--- config.mk ---
export PLATFORM = asap7
export DESIGN_NAME = apb_master_bridge
export DESIGN_NICKNAME = d
export VERILOG_FILES = /design/src/rtl/apb_master_bridge.sv
export SDC_FILE = /design/constraint.sdc
export NUM_CORES = 1
export LEC_CHECK = 0
export ABC_AREA = 1
export BUFFER_PORTS_ARGS = -buffer_cell BUFx2_ASAP7_75t_R
export CAP_MARGIN = 20
export CORE_MARGIN = 1.2
export CORE_UTILIZATION = 40
export CORNER = BC
export CTS_BUF_LIST = BUFx8_ASAP7_75t_R
export DETAILED_ROUTE_END_ITERATION = 6
export HOLD_SLACK_MARGIN = 2.0
export PLACE_DENSITY = 0.67
export SLEW_MARGIN = 10
export SYNTH_ARGS = -nofsm -noshare
export SYNTH_HDL_FRONTEND = slang
export SYNTH_SLANG_ARGS = --single-unit
export TNS_END_PERCENT = 1
--- constraint.sdc ---
# times in ps, capacitances in fF
create_clock -name pclk -period 195 [get_ports pclk]
set_input_delay 39 -clock pclk [delete_from_list [all_inputs] [get_ports pclk]]
set_output_delay 39 -clock pclk [all_outputs]
set_load 1 [all_outputs]
--- src/rtl/apb_master_bridge.sv ---
// apb_master_bridge: turns a valid/ready command port into APB transfers
// (IDLE -> SETUP -> ACCESS) and returns a one-cycle response pulse.
// Optional feature macro: APB_MASTER_TIMEOUT_EN adds an ACCESS wait-state
// limit of TIMEOUT_CYCLES; the transfer is aborted with rsp_err=1 when it is hit.
module apb_master_bridge #(
    parameter int ADDR_W         = 32,
    parameter int DATA_W         = 32,
    parameter int TIMEOUT_CYCLES = 16
) (
    input  logic              pclk,
    input  logic              preset,
    input  logic              cmd_valid,
    output logic              cmd_ready,
    input  logic              cmd_write,
    input  logic [ADDR_W-1:0] cmd_addr,
    input  logic [DATA_W-1:0] cmd_wdata,
    output logic              rsp_valid,
    output logic [DATA_W-1:0] rsp_rdata,
    output logic              rsp_err,
    output logic              busy,
    output logic              psel,
    output logic              penable,
    output logic              pwrite,
    output logic [ADDR_W-1:0] paddr,
    output logic [DATA_W-1:0] pwdata,
    input  logic              pready,
    input  logic [DATA_W-1:0] prdata
);

    typedef enum logic [1:0] {
        ST_IDLE   = 2'd0,
        ST_SETUP  = 2'd1,
        ST_ACCESS = 2'd2
    } state_t;

    // The wait-state counter is 16 bits wide, which bounds the legal limit.
    if (TIMEOUT_CYCLES < 2 || TIMEOUT_CYCLES > 65535) begin : g_bad_timeout_cycles
        $error("apb_master_bridge: TIMEOUT_CYCLES must be in 2..65535");
    end

    state_t            state_q, state_d;
    logic              psel_q, psel_d;
    logic              penable_q, penable_d;
    logic              pwrite_q, pwrite_d;
    logic [ADDR_W-1:0] paddr_q, paddr_d;
    logic [DATA_W-1:0] pwdata_q, pwdata_d;
    logic              rsp_valid_q, rsp_valid_d;
    logic [DATA_W-1:0] rsp_rdata_q, rsp_rdata_d;
    logic              rsp_err_q, rsp_err_d;

    logic              cmd_accept;
    logic              xfer_done;
    logic              xfer_abort;

    assign cmd_accept = (state_q == ST_IDLE) && cmd_valid;
    assign xfer_done  = (state_q == ST_ACCESS) && pready;

`ifdef APB_MASTER_TIMEOUT_EN
    localparam logic [15:0] TMO_LAST = 16'(TIMEOUT_CYCLES - 1);

    logic [15:0] tmo_cnt_q, tmo_cnt_d;

    // Abort on the edge that ends the TIMEOUT_CYCLES-th wait cycle; a pready
    // arriving in that same cycle still completes normally.
    assign xfer_abort = (state_q == ST_ACCESS) && !pready && (tmo_cnt_q == TMO_LAST);

    // Wait-state counter: cleared while in SETUP (entry to ACCESS), counts stalled ACCESS cycles.
    always_comb begin
        tmo_cnt_d = tmo_cnt_q;
        if (state_q == ST_SETUP) begin
            tmo_cnt_d = 16'd0;
        end else if ((state_q == ST_ACCESS) && !pready) begin
            tmo_cnt_d = tmo_cnt_q + 16'd1;
        end
    end

    // Wait-state counter register.
    always_ff @(posedge pclk) begin
        if (preset) begin
            tmo_cnt_q <= 16'd0;
        end else begin
            tmo_cnt_q <= tmo_cnt_d;
        end
    end
`else
    assign xfer_abort = 1'b0;
`endif

    // State and output registers; everything returns to its idle value on reset.
    always_ff @(posedge pclk) begin
        if (preset) begin
            state_q     <= ST_IDLE;
            psel_q      <= 1'b0;
            penable_q   <= 1'b0;
            pwrite_q    <= 1'b0;
            paddr_q     <= '0;
            pwdata_q    <= '0;
            rsp_valid_q <= 1'b0;
            rsp_rdata_q <= '0;
            rsp_err_q   <= 1'b0;
        end else begin
            state_q     <= state_d;
            psel_q      <= psel_d;
            penable_q   <= penable_d;
            pwrite_q    <= pwrite_d;
            paddr_q     <= paddr_d;
            pwdata_q    <= pwdata_d;
            rsp_valid_q <= rsp_valid_d;
            rsp_rdata_q <= rsp_rdata_d;
            rsp_err_q   <= rsp_err_d;
        end
    end

    // Next-state logic: SETUP lasts one cycle, ACCESS ends on pready or abort.
    always_comb begin
        state_d = state_q;
        case (state_q)
            ST_IDLE:   if (cmd_accept) state_d = ST_SETUP;
            ST_SETUP:  state_d = ST_ACCESS;
            ST_ACCESS: if (xfer_done || xfer_abort) state_d = ST_IDLE;
            default:   state_d = ST_IDLE;
        endcase
    end

    // Output logic: APB strobes follow the next state so they are registered;
    // the command is captured at accept and held until the next accept.
    always_comb begin
        psel_d      = (state_d != ST_IDLE);
        penable_d   = (state_d == ST_ACCESS);
        pwrite_d    = pwrite_q;
        paddr_d     = paddr_q;
        pwdata_d    = pwdata_q;
        rsp_valid_d = xfer_done || xfer_abort;
        rsp_err_d   = xfer_abort;
        rsp_rdata_d = rsp_rdata_q;
        if (cmd_accept) begin
            pwrite_d = cmd_write;
            paddr_d  = cmd_addr;
            pwdata_d = cmd_wdata;
        end
        if (xfer_done) begin
            rsp_rdata_d = pwrite_q ? '0 : prdata;
        end else if (xfer_abort) begin
            rsp_rdata_d = '0;
        end
    end

    assign cmd_ready = (state_q == ST_IDLE);
    assign busy      = (state_q != ST_IDLE);
    assign psel      = psel_q;
    assign penable   = penable_q;
    assign pwrite    = pwrite_q;
    assign paddr     = paddr_q;
    assign pwdata    = pwdata_q;
    assign rsp_valid = rsp_valid_q;
    assign rsp_rdata = rsp_rdata_q;
    assign rsp_err   = rsp_err_q;

endmodule

* After elaboration in Yosys (flattened, before gate mapping)
Index checks and enable logic that the tools add are counted.
** Word-level totals
- Flip-flop bits (word level) :: 102
- ROM bits :: 0
- Memories :: 0
- Memory bits (writable) :: 0
- Input bits :: 101
- Latch bits :: 0
** Cells by class
- Equal/unequal tests :: 3
- Magnitude comparators :: 0
- Reduce and logical (&&, ||, !) cells :: 5
- Divide/modulo/power cells :: 0
- $mul :: 0
- Shift-type cells :: 0
- Multiplexer cells :: 5
- Bitwise gates (word level) :: 0
- Add/sub/neg operators :: 0
** Operators by type and width (number)
- $mux 32 :: 2
- $pmux 2 s3 :: 1
- $eq 2x2->1 const B :: 2
- $mux 2 :: 2
- $reduce_bool 2->1 :: 2
- $eq 2x1->1 const B :: 1
- $logic_and 1x1->1 :: 2
- $logic_not 2->1 :: 1

* Depth between registers and ports, before layout
Gate-level depths: netlist of run 1.
- Word-level depth :: 5
- Depth in mapped cells :: 6
- Gate-level depth less buffers :: 4

* Least setup slack after synthesis of run 1
No wires, ideal clock.
- Path kind :: register to register
- From :: reg state_q[0]
- To :: reg pwdata_q[10] (netlist: pwdata[10])
- Stages on the path, launching flop included :: 6
- Path slack :: 47.1 ps
- Data required time :: 179.7 ps
- Data arrival time :: 132.6 ps
- Library setup time :: 15.3 ps
- Period minus slack after synthesis :: 147.9 ps
- Cell sequence :: DFFHQNx1 -> NAND3x1 -> BUFx6f -> BUFx4f -> OAI21x1 -> NOR2x1
** Between the ends
- Word-level cells in the longest chain between the ends :: 2
** Ends and longest elaborated chain
- start: declaration :: line 41 : state_t state_q, state_d;
- start signal: assignment :: line 102 : state_q <= state_d;
- $logic_not 2->1 :: line 55 : assign cmd_accept = (state_q == ST_IDLE) && cmd_valid;
- $logic_and 1x1->1 :: line 55
- end signal: assignment :: line 107 : pwdata_q <= pwdata_d;
- end: declaration :: line 46 : logic [DATA_W-1:0] pwdata_q, pwdata_d;
No other way between the ends.
A chain may end at the register's enable or synchronous reset.

* Worst setup path after layout of run 1
- From :: reg state_q[1]
- To :: out busy
** Between the ends
- Word-level cells in the longest chain between the ends :: 1
** Ends and longest elaborated chain
- $reduce_bool 2->1 :: line 149 : assign busy = (state_q != ST_IDLE);
- end: declaration :: line 20 : output logic busy,
No other way between the ends.

==> results.toml, run 1 <==
[clocking]
cts_buffers = 9
cts_resized = 0
cts_tree = "built"
clock-root-buffer = "BUFx8"
clockBufferDepth = 2
clkLatencyLatePin_ps = 42
cts_hold_buf = 0
path_clk_slew_ps = 14
htree_levels = 3
postCtsSetupBuffers = 0
clock_sinks = 101

[power]
p_total_mw = 1.89
p_leak_nw = 52.0
power_density_mw_per_mm2 = 21400
ir_drop_uv = 5360

[setup_path]
path_class = "reg -> out"
reg2reg_depth = 4
endpoint_kind = "primary output"
r2r_end = "pwdata[17]$_SDFFE_PP0P_"
timing.rr.start = "state_q[1]$_SDFF_PP0_"
startpoint_type = "flip-flop"
worstPathRequired_ps = 156
reg2reg_setup_slack_ps = 35
crit_fanout = 4
arrival_ps = 147

[finish]
layout_common_cells = "BUFx2 (202), NOR2x1 (165), INVx1 (106)"
final_net_count = 870
drive_gt1_share_pct = 38.9
diodes = 0
final_common_cell = "BUFx2"
synthToLayoutAreaGrowth_pct = 24.3
fin_area_um2 = 88.2

[floorplanning]
fp.dieW_um = 15.7
start_util_pct = 41.4
fp.coreArea_um2 = 171
die_area_um2 = 247
num_rows = 48
ios = 204
dieHeight_um = 15.7

[synthesis]
yosysTopAreaCell = "DFFHQNx1"
synthTopCellsByArea = "DFFHQNx1 (42%), NOR2x1 (20%), OAI21x1 (16%), AND2x2 (8.0%), INVx1 (6.3%)"
synth_comb_area_leader = "simple AND/OR/NAND/NOR gates"
syn_inst = 575
synth_compound_area_share_pct = 16.3
yosys.area_share.simple_pct = 29.4
synth_top_area_share_pct = 41.5
ys_seq_elements = 101
ys_seq_area_share_pct = 41.5
synth_area_um2 = 71.0
syn_nets = 676
synth_area_per_cell_um2 = 0.123
yosys.area_share.adder_pct = 0
synth-xor-area-share_pct = 0
synth_cell_type_count = 19
synth_warnings = 1

[grt]
grt-ovfl-total = 0
grt.total_usage_pct = 7.58
grt_max_degree = 35
grt_pass1_wl_um = 2400
grt_pass1_vias = 5045

[sta]
rsz0062_at_grt = "false"
setup_viol_count_final = 0
fmax_ghz = 5.39
finClkSkew_ps = 2.36
tns_ps = 0
finalHoldViolCount = 0
maxSlewHeadroom_pct = 79.5
maxSlewViolCount = 0
tightest_slew_ps = 65.5
min_period_ps = 186
fin_crit_sh_pct = 95.2

[routing]
ant_nets = 0
drc_errors = 0
vias = 5033
drt_iter0_drc = 67
wl_per_cell_um = 1.76
via_per_inst = 5.79
wirelength_um = 1530
drtPass1Iterations = 2

[outcome]
status = "finished, final reports clean"

[hold_path]
hp-start = "preset"
hold_end = "rsp_valid$_SDFF_PP0_"
min_path_cells = 2
hold_class = "in -> reg"

[place]
dpl.hpwl_um = 1210
portBuffers = 202
gp_congestion = 0.544
place_area_um2 = 86.2

[flow_run]
drv_cap = 0
how the worst max path moves through the flow:
stage | startpoint | end | depth (start not counted)
final | state_q[1]$_SDFF_PP0_ | busy | 3
after global routing | state_q[1]$_SDFF_PP0_ | busy | 3
after CTS | state_q[0]$_SDFF_PP0_ | busy | 4
after detailed placement | state_q[1]$_SDFF_PP0_ | pwdata[30]$_SDFFE_PP0P_ | 4
after global placement | state_q[1]$_SDFF_PP0_ | pwdata[28]$_SDFFE_PP0P_ | 4
after floorplan | state_q[0]$_SDFF_PP0_ | pwdata[10]$_SDFFE_PP0P_ | 5
routing by layer:
metal	GRT usage (%)	wire length (um)	vias up
M2	15.9	577	2519
M7	0	0	-
M6	0	0	0
M5	4.76	145	0
M1	-	-	2073
M4	2.88	145	125
M3	13.9	665	316
sequential cells by signal, indices dropped and copies added (netlist names):
register	count
paddr	32
psel	1
pwdata	32
pwrite	1
rsp_rdata	32
rsp_valid	1
state_q	2
area by class of cell:
type / instances / area [um^2]
clock inverters: 5 / 0.248
well taps: 96 / 2.80
inverters: 105 / 4.65
clock buffers: 10 / 1.75
flip-flops and latches: 101 / 29.5
multi-input cells: 333 / 32.5
repair buffers: 218 / 16.8
fillers: 902 / 83.2
tie cells: 1 / 0.0437
synth_stat cells:
library cell / number
AND2x2: 65
OA21x2: 1
BUFx2: 12
BUFx3: 3
INVx3: 1
BUFx5: 2
INVx2: 1
NAND2x1: 1
TIELOx1: 1
BUFx4f: 5
DFFHQNx1: 101
NAND3x1: 1
OAI21x1: 98
NOR2x1: 165
INVx1: 103
BUFx12f: 5
BUFx6f: 8
AND3x4: 1
NAND3x2: 1
stage by stage:
step	hold WS, ps	setup slack (ps)	instances	util (%)
3_3_place_gp	47.0	35.1	854	50.3
3_5_place_dp	47.0	33.3	854	50.3
5_1_grt	7.76	2.78	869	51.5
4_1_cts	8.13	6.18	869	51.5
6_report	10.0	9.40	869	51.5
2_1_floorplan	35.4	47.1	575	-
power by group:
part	internal [mW]	leakage, nW	switching [mW]
registers	0.868	16.4	0.0240
logic	0.227	34.0	0.271
clock network	0.239	1.64	0.259
total	1.33	52.0	0.555
critical path, stage by stage, from the launching register on:
cell	delay, ps
DFFHQNx1	56
AND2x2	29
INVx1	7
BUFx2	13
logic make-up (layout without fill, tap and decap cells):
logic type,Yosys count,in the layout
DFF,101,101
other,1,1
buffers and inverters,140,338
AOI/OAI and AO/OA,99,99
and+or+nand+nor,234,234
Power figures use the tool's default switching activity.
==> inputs of run 2 (changes only) <==
Settings changed: CELL_PAD_IN_SITES_DETAIL_PLACEMENT from default to 0, CELL_PAD_IN_SITES_GLOBAL_PLACEMENT from default to 2, CORE_UTILIZATION 40 to 31, PLACE_DENSITY 0.67 to default, PLACE_DENSITY_LB_ADDON from default to 0.1.
==> run 2 against run 1 <==
- worst setup slack worse by 0.33 ps
- utilization down 12 points
- maximum frequency decreased by 0.18%
- wire length is 5.7% higher
- sequential share of layout area is 0.40 points lower
- clock skew about the same
- non-clock buffer count increased by 1
- sequential cell count unchanged
- register-to-register slack got worse by 5 ps
- critical path type unchanged
- largest cell class unchanged
- largest power group unchanged
==> results.toml, run 2 (synthesized netlist as in run 1, its figures left out) <==
[sta]
maxSlewViolCount = 0
min_period_ps = 186
tightest_slew_ps = 68.8
maxSlewHeadroom_pct = 78.5
timing.final.ws_setup_ps = 9.07
whs_ps = 9.29
finalHoldViolCount = 0
tns_ps = 0
fin_crit_sh_pct = 95.3
finClkSkew_ps = 2.35
rsz0062_at_grt = "false"
setup_viol_count_final = 0
fmax_ghz = 5.38

[setup_path]
reg2reg_depth = 4
crit_fanout = 4
worst_path_max_delay_cell = "DFFHQNx1"
endpoint_kind = "primary output"
arrival_ps = 147
max_stage_delay_ps = 56
r2r_end = "pwdata[17]$_SDFFE_PP0P_"
path_cells = "AND2x2, INVx1, BUFx2"
worstPathRequired_ps = 156
startpoint_type = "flip-flop"
path_class = "reg -> out"
reg2reg_setup_slack_ps = 30
timing.rr.start = "state_q[1]$_SDFF_PP0_"

[clocking]
cts_hold_buf = 0
clockBufferDepth = 2
clock-root-buffer = "BUFx8"
cts_tree = "built"
path_clk_slew_ps = 16
clock_sinks = 101
cts_buffers = 9
htree_levels = 3
clkLatencyLatePin_ps = 42

[routing]
ant_nets = 0
wl_per_cell_um = 1.83
via_per_inst = 5.55
vias = 4908
drc_errors = 0
drtPass1Iterations = 3
wirelength_um = 1620
drt_iter0_drc = 70

[place]
gp_congestion = 0.518
portBuffers = 202
dpl.hpwl_um = 1270
place_area_um2 = 87.3
dp_worst_setup_slack_ps = 25.3
dp_cells = 869

[floorplanning]
fp.dieW_um = 17.5
start_util_pct = 31.7
die_area_um2 = 307
num_rows = 55
dieHeight_um = 17.5
ios = 204
fp.coreArea_um2 = 224

[finish]
final_common_cell = "BUFx2"
final_net_count = 871
utilization_pct = 39.9
diodes = 0
fin_cells = 884
fin_area_um2 = 89.4
layout_common_cells = "BUFx2 (202), NOR2x1 (165), INVx1 (104)"
synthToLayoutAreaGrowth_pct = 25.9
drive_gt1_share_pct = 39.4

[hold_path]
hold_end = "paddr[7]$_SDFFE_PP0P_"
hp-start = "cmd_addr[7]"
min_path_cells = 3
hold_class = "in -> reg"

[grt]
grt_max_degree = 41
grt-ovfl-total = 0
grt_pass1_wl_um = 2500
grt.total_usage_pct = 6.45
grt_pass1_vias = 4949

[power]
ir_drop_uv = 4550
power_density_mw_per_mm2 = 21400
p_leak_nw = 52.7
p_total_mw = 1.91

[outcome]
status = "finished, final reports clean"

[flow_run]
drv_cap = 0
## run 2: layout make-up
cell class                      count  area [um^2]
Fill cell                        1222          134
Multi-Input combinational cell    333         32.5
Sequential cell                   101         29.5
Timing Repair Buffer              219         17.4
Inverter                          105         4.65
Tap cell                          110         3.21
Clock buffer                       10         1.75
Clock inverter                      5        0.335
Tie cell                            1       0.0437
## run 2: how the worst max path moves through the flow
stage / slack [ps] / end / start / depth (start not counted)
finish: 9 / busy / state_q[1]$_SDFF_PP0_ / 3
floorplan: 47 / pwdata[10]$_SDFFE_PP0P_ / state_q[0]$_SDFF_PP0_ / 5
global route: 3 / busy / state_q[1]$_SDFF_PP0_ / 3
CTS: 1 / busy / state_q[0]$_SDFF_PP0_ / 3
detailed placement: 25 / pwdata[16]$_SDFFE_PP0P_ / state_q[0]$_SDFF_PP0_ / 4
global placement: 28 / pwdata[12]$_SDFFE_PP0P_ / state_q[0]$_SDFF_PP0_ / 4
## run 2: worst max-delay path: cells and delay by family (launching register included)
family | cells | cell delay [ps]
buf+inv | 2 | 20
flops | 1 | 56
simple gates | 1 | 29
## run 2: metal layers
layer / share of wire [%] / GRT usage [%] / wire length, um
M2: 41 / 14.2 / 663
M4: 11 / 3.40 / 177
M3: 40 / 11.0 / 648
M6: 0 / 0 / 0
M5: 8.0 / 3.51 / 129
M7: 0 / 0 / 0
## run 2: power by group
group / internal [mW] / switching [mW]
Clock: 0.244 / 0.275
Combinational: 0.230 / 0.273
Sequential: 0.867 / 0.0234
Total: 1.34 / 0.572
## run 2: timing repair
action / CTS / global route
setup buffers: 0 / 0
gates resized for setup: 0 / 1
endpoints found under the setup margin: 0 / 1
==> inputs of run 3 (changes only) <==
Settings changed: CORE_MARGIN 1.2 to 1.
==> run 3 against run 2 <==
- hold slack worse by 0.98 ps
- sequential cell count unchanged
- power is 0.61% lower
- combinational power fell by 1%
- worst setup slack about the same
- sequential share of layout area up 0.26 points
- via count grew 0.16%
==> results.toml, run 3 (synthesized netlist as in run 1, its figures left out) <==
[clocking]
cts_tree = "built"
clkLatencyLatePin_ps = 42
clockBufferDepth = 2
clock-root-buffer = "BUFx8"
cts_hold_buf = 0
cts_buffers = 9
clock_sinks = 101
postCtsSetupBuffers = 0
path_clk_slew_ps = 15
htree_levels = 3

[setup_path]
crit_fanout = 4
worstPathBufferInverterCount = 2
reg2reg_setup_slack_ps = 31
arrival_ps = 147
reg2reg_depth = 5
path_cells = "AND2x2, INVx1, BUFx2"
path_class = "reg -> out"
endpoint_kind = "primary output"
timing.rr.start = "state_q[1]$_SDFF_PP0_"
max_stage_delay_ps = 56
r2r_end = "rsp_rdata[17]$_SDFFE_PP0P_"
startpoint_type = "flip-flop"
worstPathRequired_ps = 156
critPathLaunch = "state_q[1]$_SDFF_PP0_"
worst_path_max_delay_cell = "DFFHQNx1"
crit_family = "flip-flops"

[grt]
grt.total_usage_pct = 6.63
grt-ovfl-total = 0
grt_pass1_vias = 5008
grt_max_degree = 40
grt_pass1_wl_um = 2510

[sta]
tightest_slew_ps = 83.3
fin_crit_sh_pct = 95.3
rsz0062_at_grt = "false"
setup_viol_count_final = 0
whs_ps = 8.31
maxSlewHeadroom_pct = 74.0
min_period_ps = 186
fmax_ghz = 5.38
tns_ps = 0
maxSlewViolCount = 0
finClkSkew_ps = 2.67
finalHoldViolCount = 0
timing.final.ws_setup_ps = 9.07

[routing]
drc_errors = 0
drt-m2-wl_um = 664
drtPass1Iterations = 4
via_per_inst = 5.56
drt_iter0_drc = 63
wl_per_cell_um = 1.77
wirelength_um = 1570
route.m4.wl_um = 146
wl_m3_um = 639
vias = 4916
ant_nets = 0

[floorplanning]
dieHeight_um = 17.1
fp.coreArea_um2 = 224
num_rows = 55
fp.dieW_um = 17.1
start_util_pct = 31.7
ios = 204
die_area_um2 = 293

[finish]
diodes = 0
final_net_count = 871
utilization_pct = 39.6
synthToLayoutAreaGrowth_pct = 24.9
fin_cells = 884
layout_common_cells = "BUFx2 (202), NOR2x1 (165), INVx1 (104)"
final_common_cell = "BUFx2"
drive_gt1_share_pct = 39.4
fin_area_um2 = 88.7

[flow_run]
drv_cap = 0

[place]
place_area_um2 = 86.6
portBuffers = 202
dp_worst_setup_slack_ps = 28.9
dpl.hpwl_um = 1230
dp_cells = 869
gp_congestion = 0.537

[hold_path]
hold_end = "rsp_valid$_SDFF_PP0_"
hp-start = "preset"
min_path_cells = 2
hold_class = "in -> reg"

[outcome]
status = "finished, final reports clean"

[power]
ir_drop_uv = 5150
power_density_mw_per_mm2 = 21400
p_leak_nw = 51.9
p_total_mw = 1.90
run 3: cell types whose count changed in the layout (fill, tap and decap cells not counted):
| cell | delta |
|---|---|
| BUFx24 | -2 |
| BUFx3 | +2 |
| INVx3 | -2 |
| INVx2 | +1 |
| INVx4 | +1 |
run 3: worst reg2reg max path, stage delays in order (launching register included):
cell	delay (ps)
DFFHQNx1	56
INVx3	16
NAND3x2	11
BUFx3	29
AND2x2	38
NOR2x1	8
run 3: where the power goes:
group / total (mW) / internal, mW / switching, mW / leakage (nW)
logic: 0.496 / 0.224 / 0.272 / 33.8
registers: 0.890 / 0.867 / 0.0227 / 16.4
clock network: 0.515 / 0.243 / 0.272 / 1.73
total: 1.90 / 1.33 / 0.567 / 51.9
run 3: how the worst max path moves through the flow:
stage                              endpoint  slack [ps]  cells after the start
floorplan           pwdata[10]$_SDFFE_PP0P_          47                      5
global placement      state_q[0]$_SDFF_PP0_          31                      4
CTS                                    busy           2                      3
detailed placement   pwdata[5]$_SDFFE_PP0P_          29                      4
global route                           busy           3                      3
finish                                 busy           9                      3
run 3: cell type report:
type / count / area, um^2
clock inverter: 5 / 0.335
timing repair buffer: 219 / 16.7
clock buffer: 10 / 1.75
tap: 110 / 3.21
inverter: 105 / 4.65
sequential: 101 / 29.5
multi-input combinational: 333 / 32.5
tie: 1 / 0.0437
fill: 1240 / 135
run 3: per-layer routing:
metal,vias up,GRT usage (%),share of wire [%]
M1,2075,-,-
M2,2451,14.8,42
M3,276,11.3,41
M4,114,3.12,9.3
M5,0,3.66,7.4
M6,0,0,0
M7,-,0,0
run 3: what timing repair did:
action / 4_1_cts / 5_1_grt
endpoints found under the hold margin: 0 / 0
setup endpoints to repair: 0 / 1
resized for setup: 0 / 1
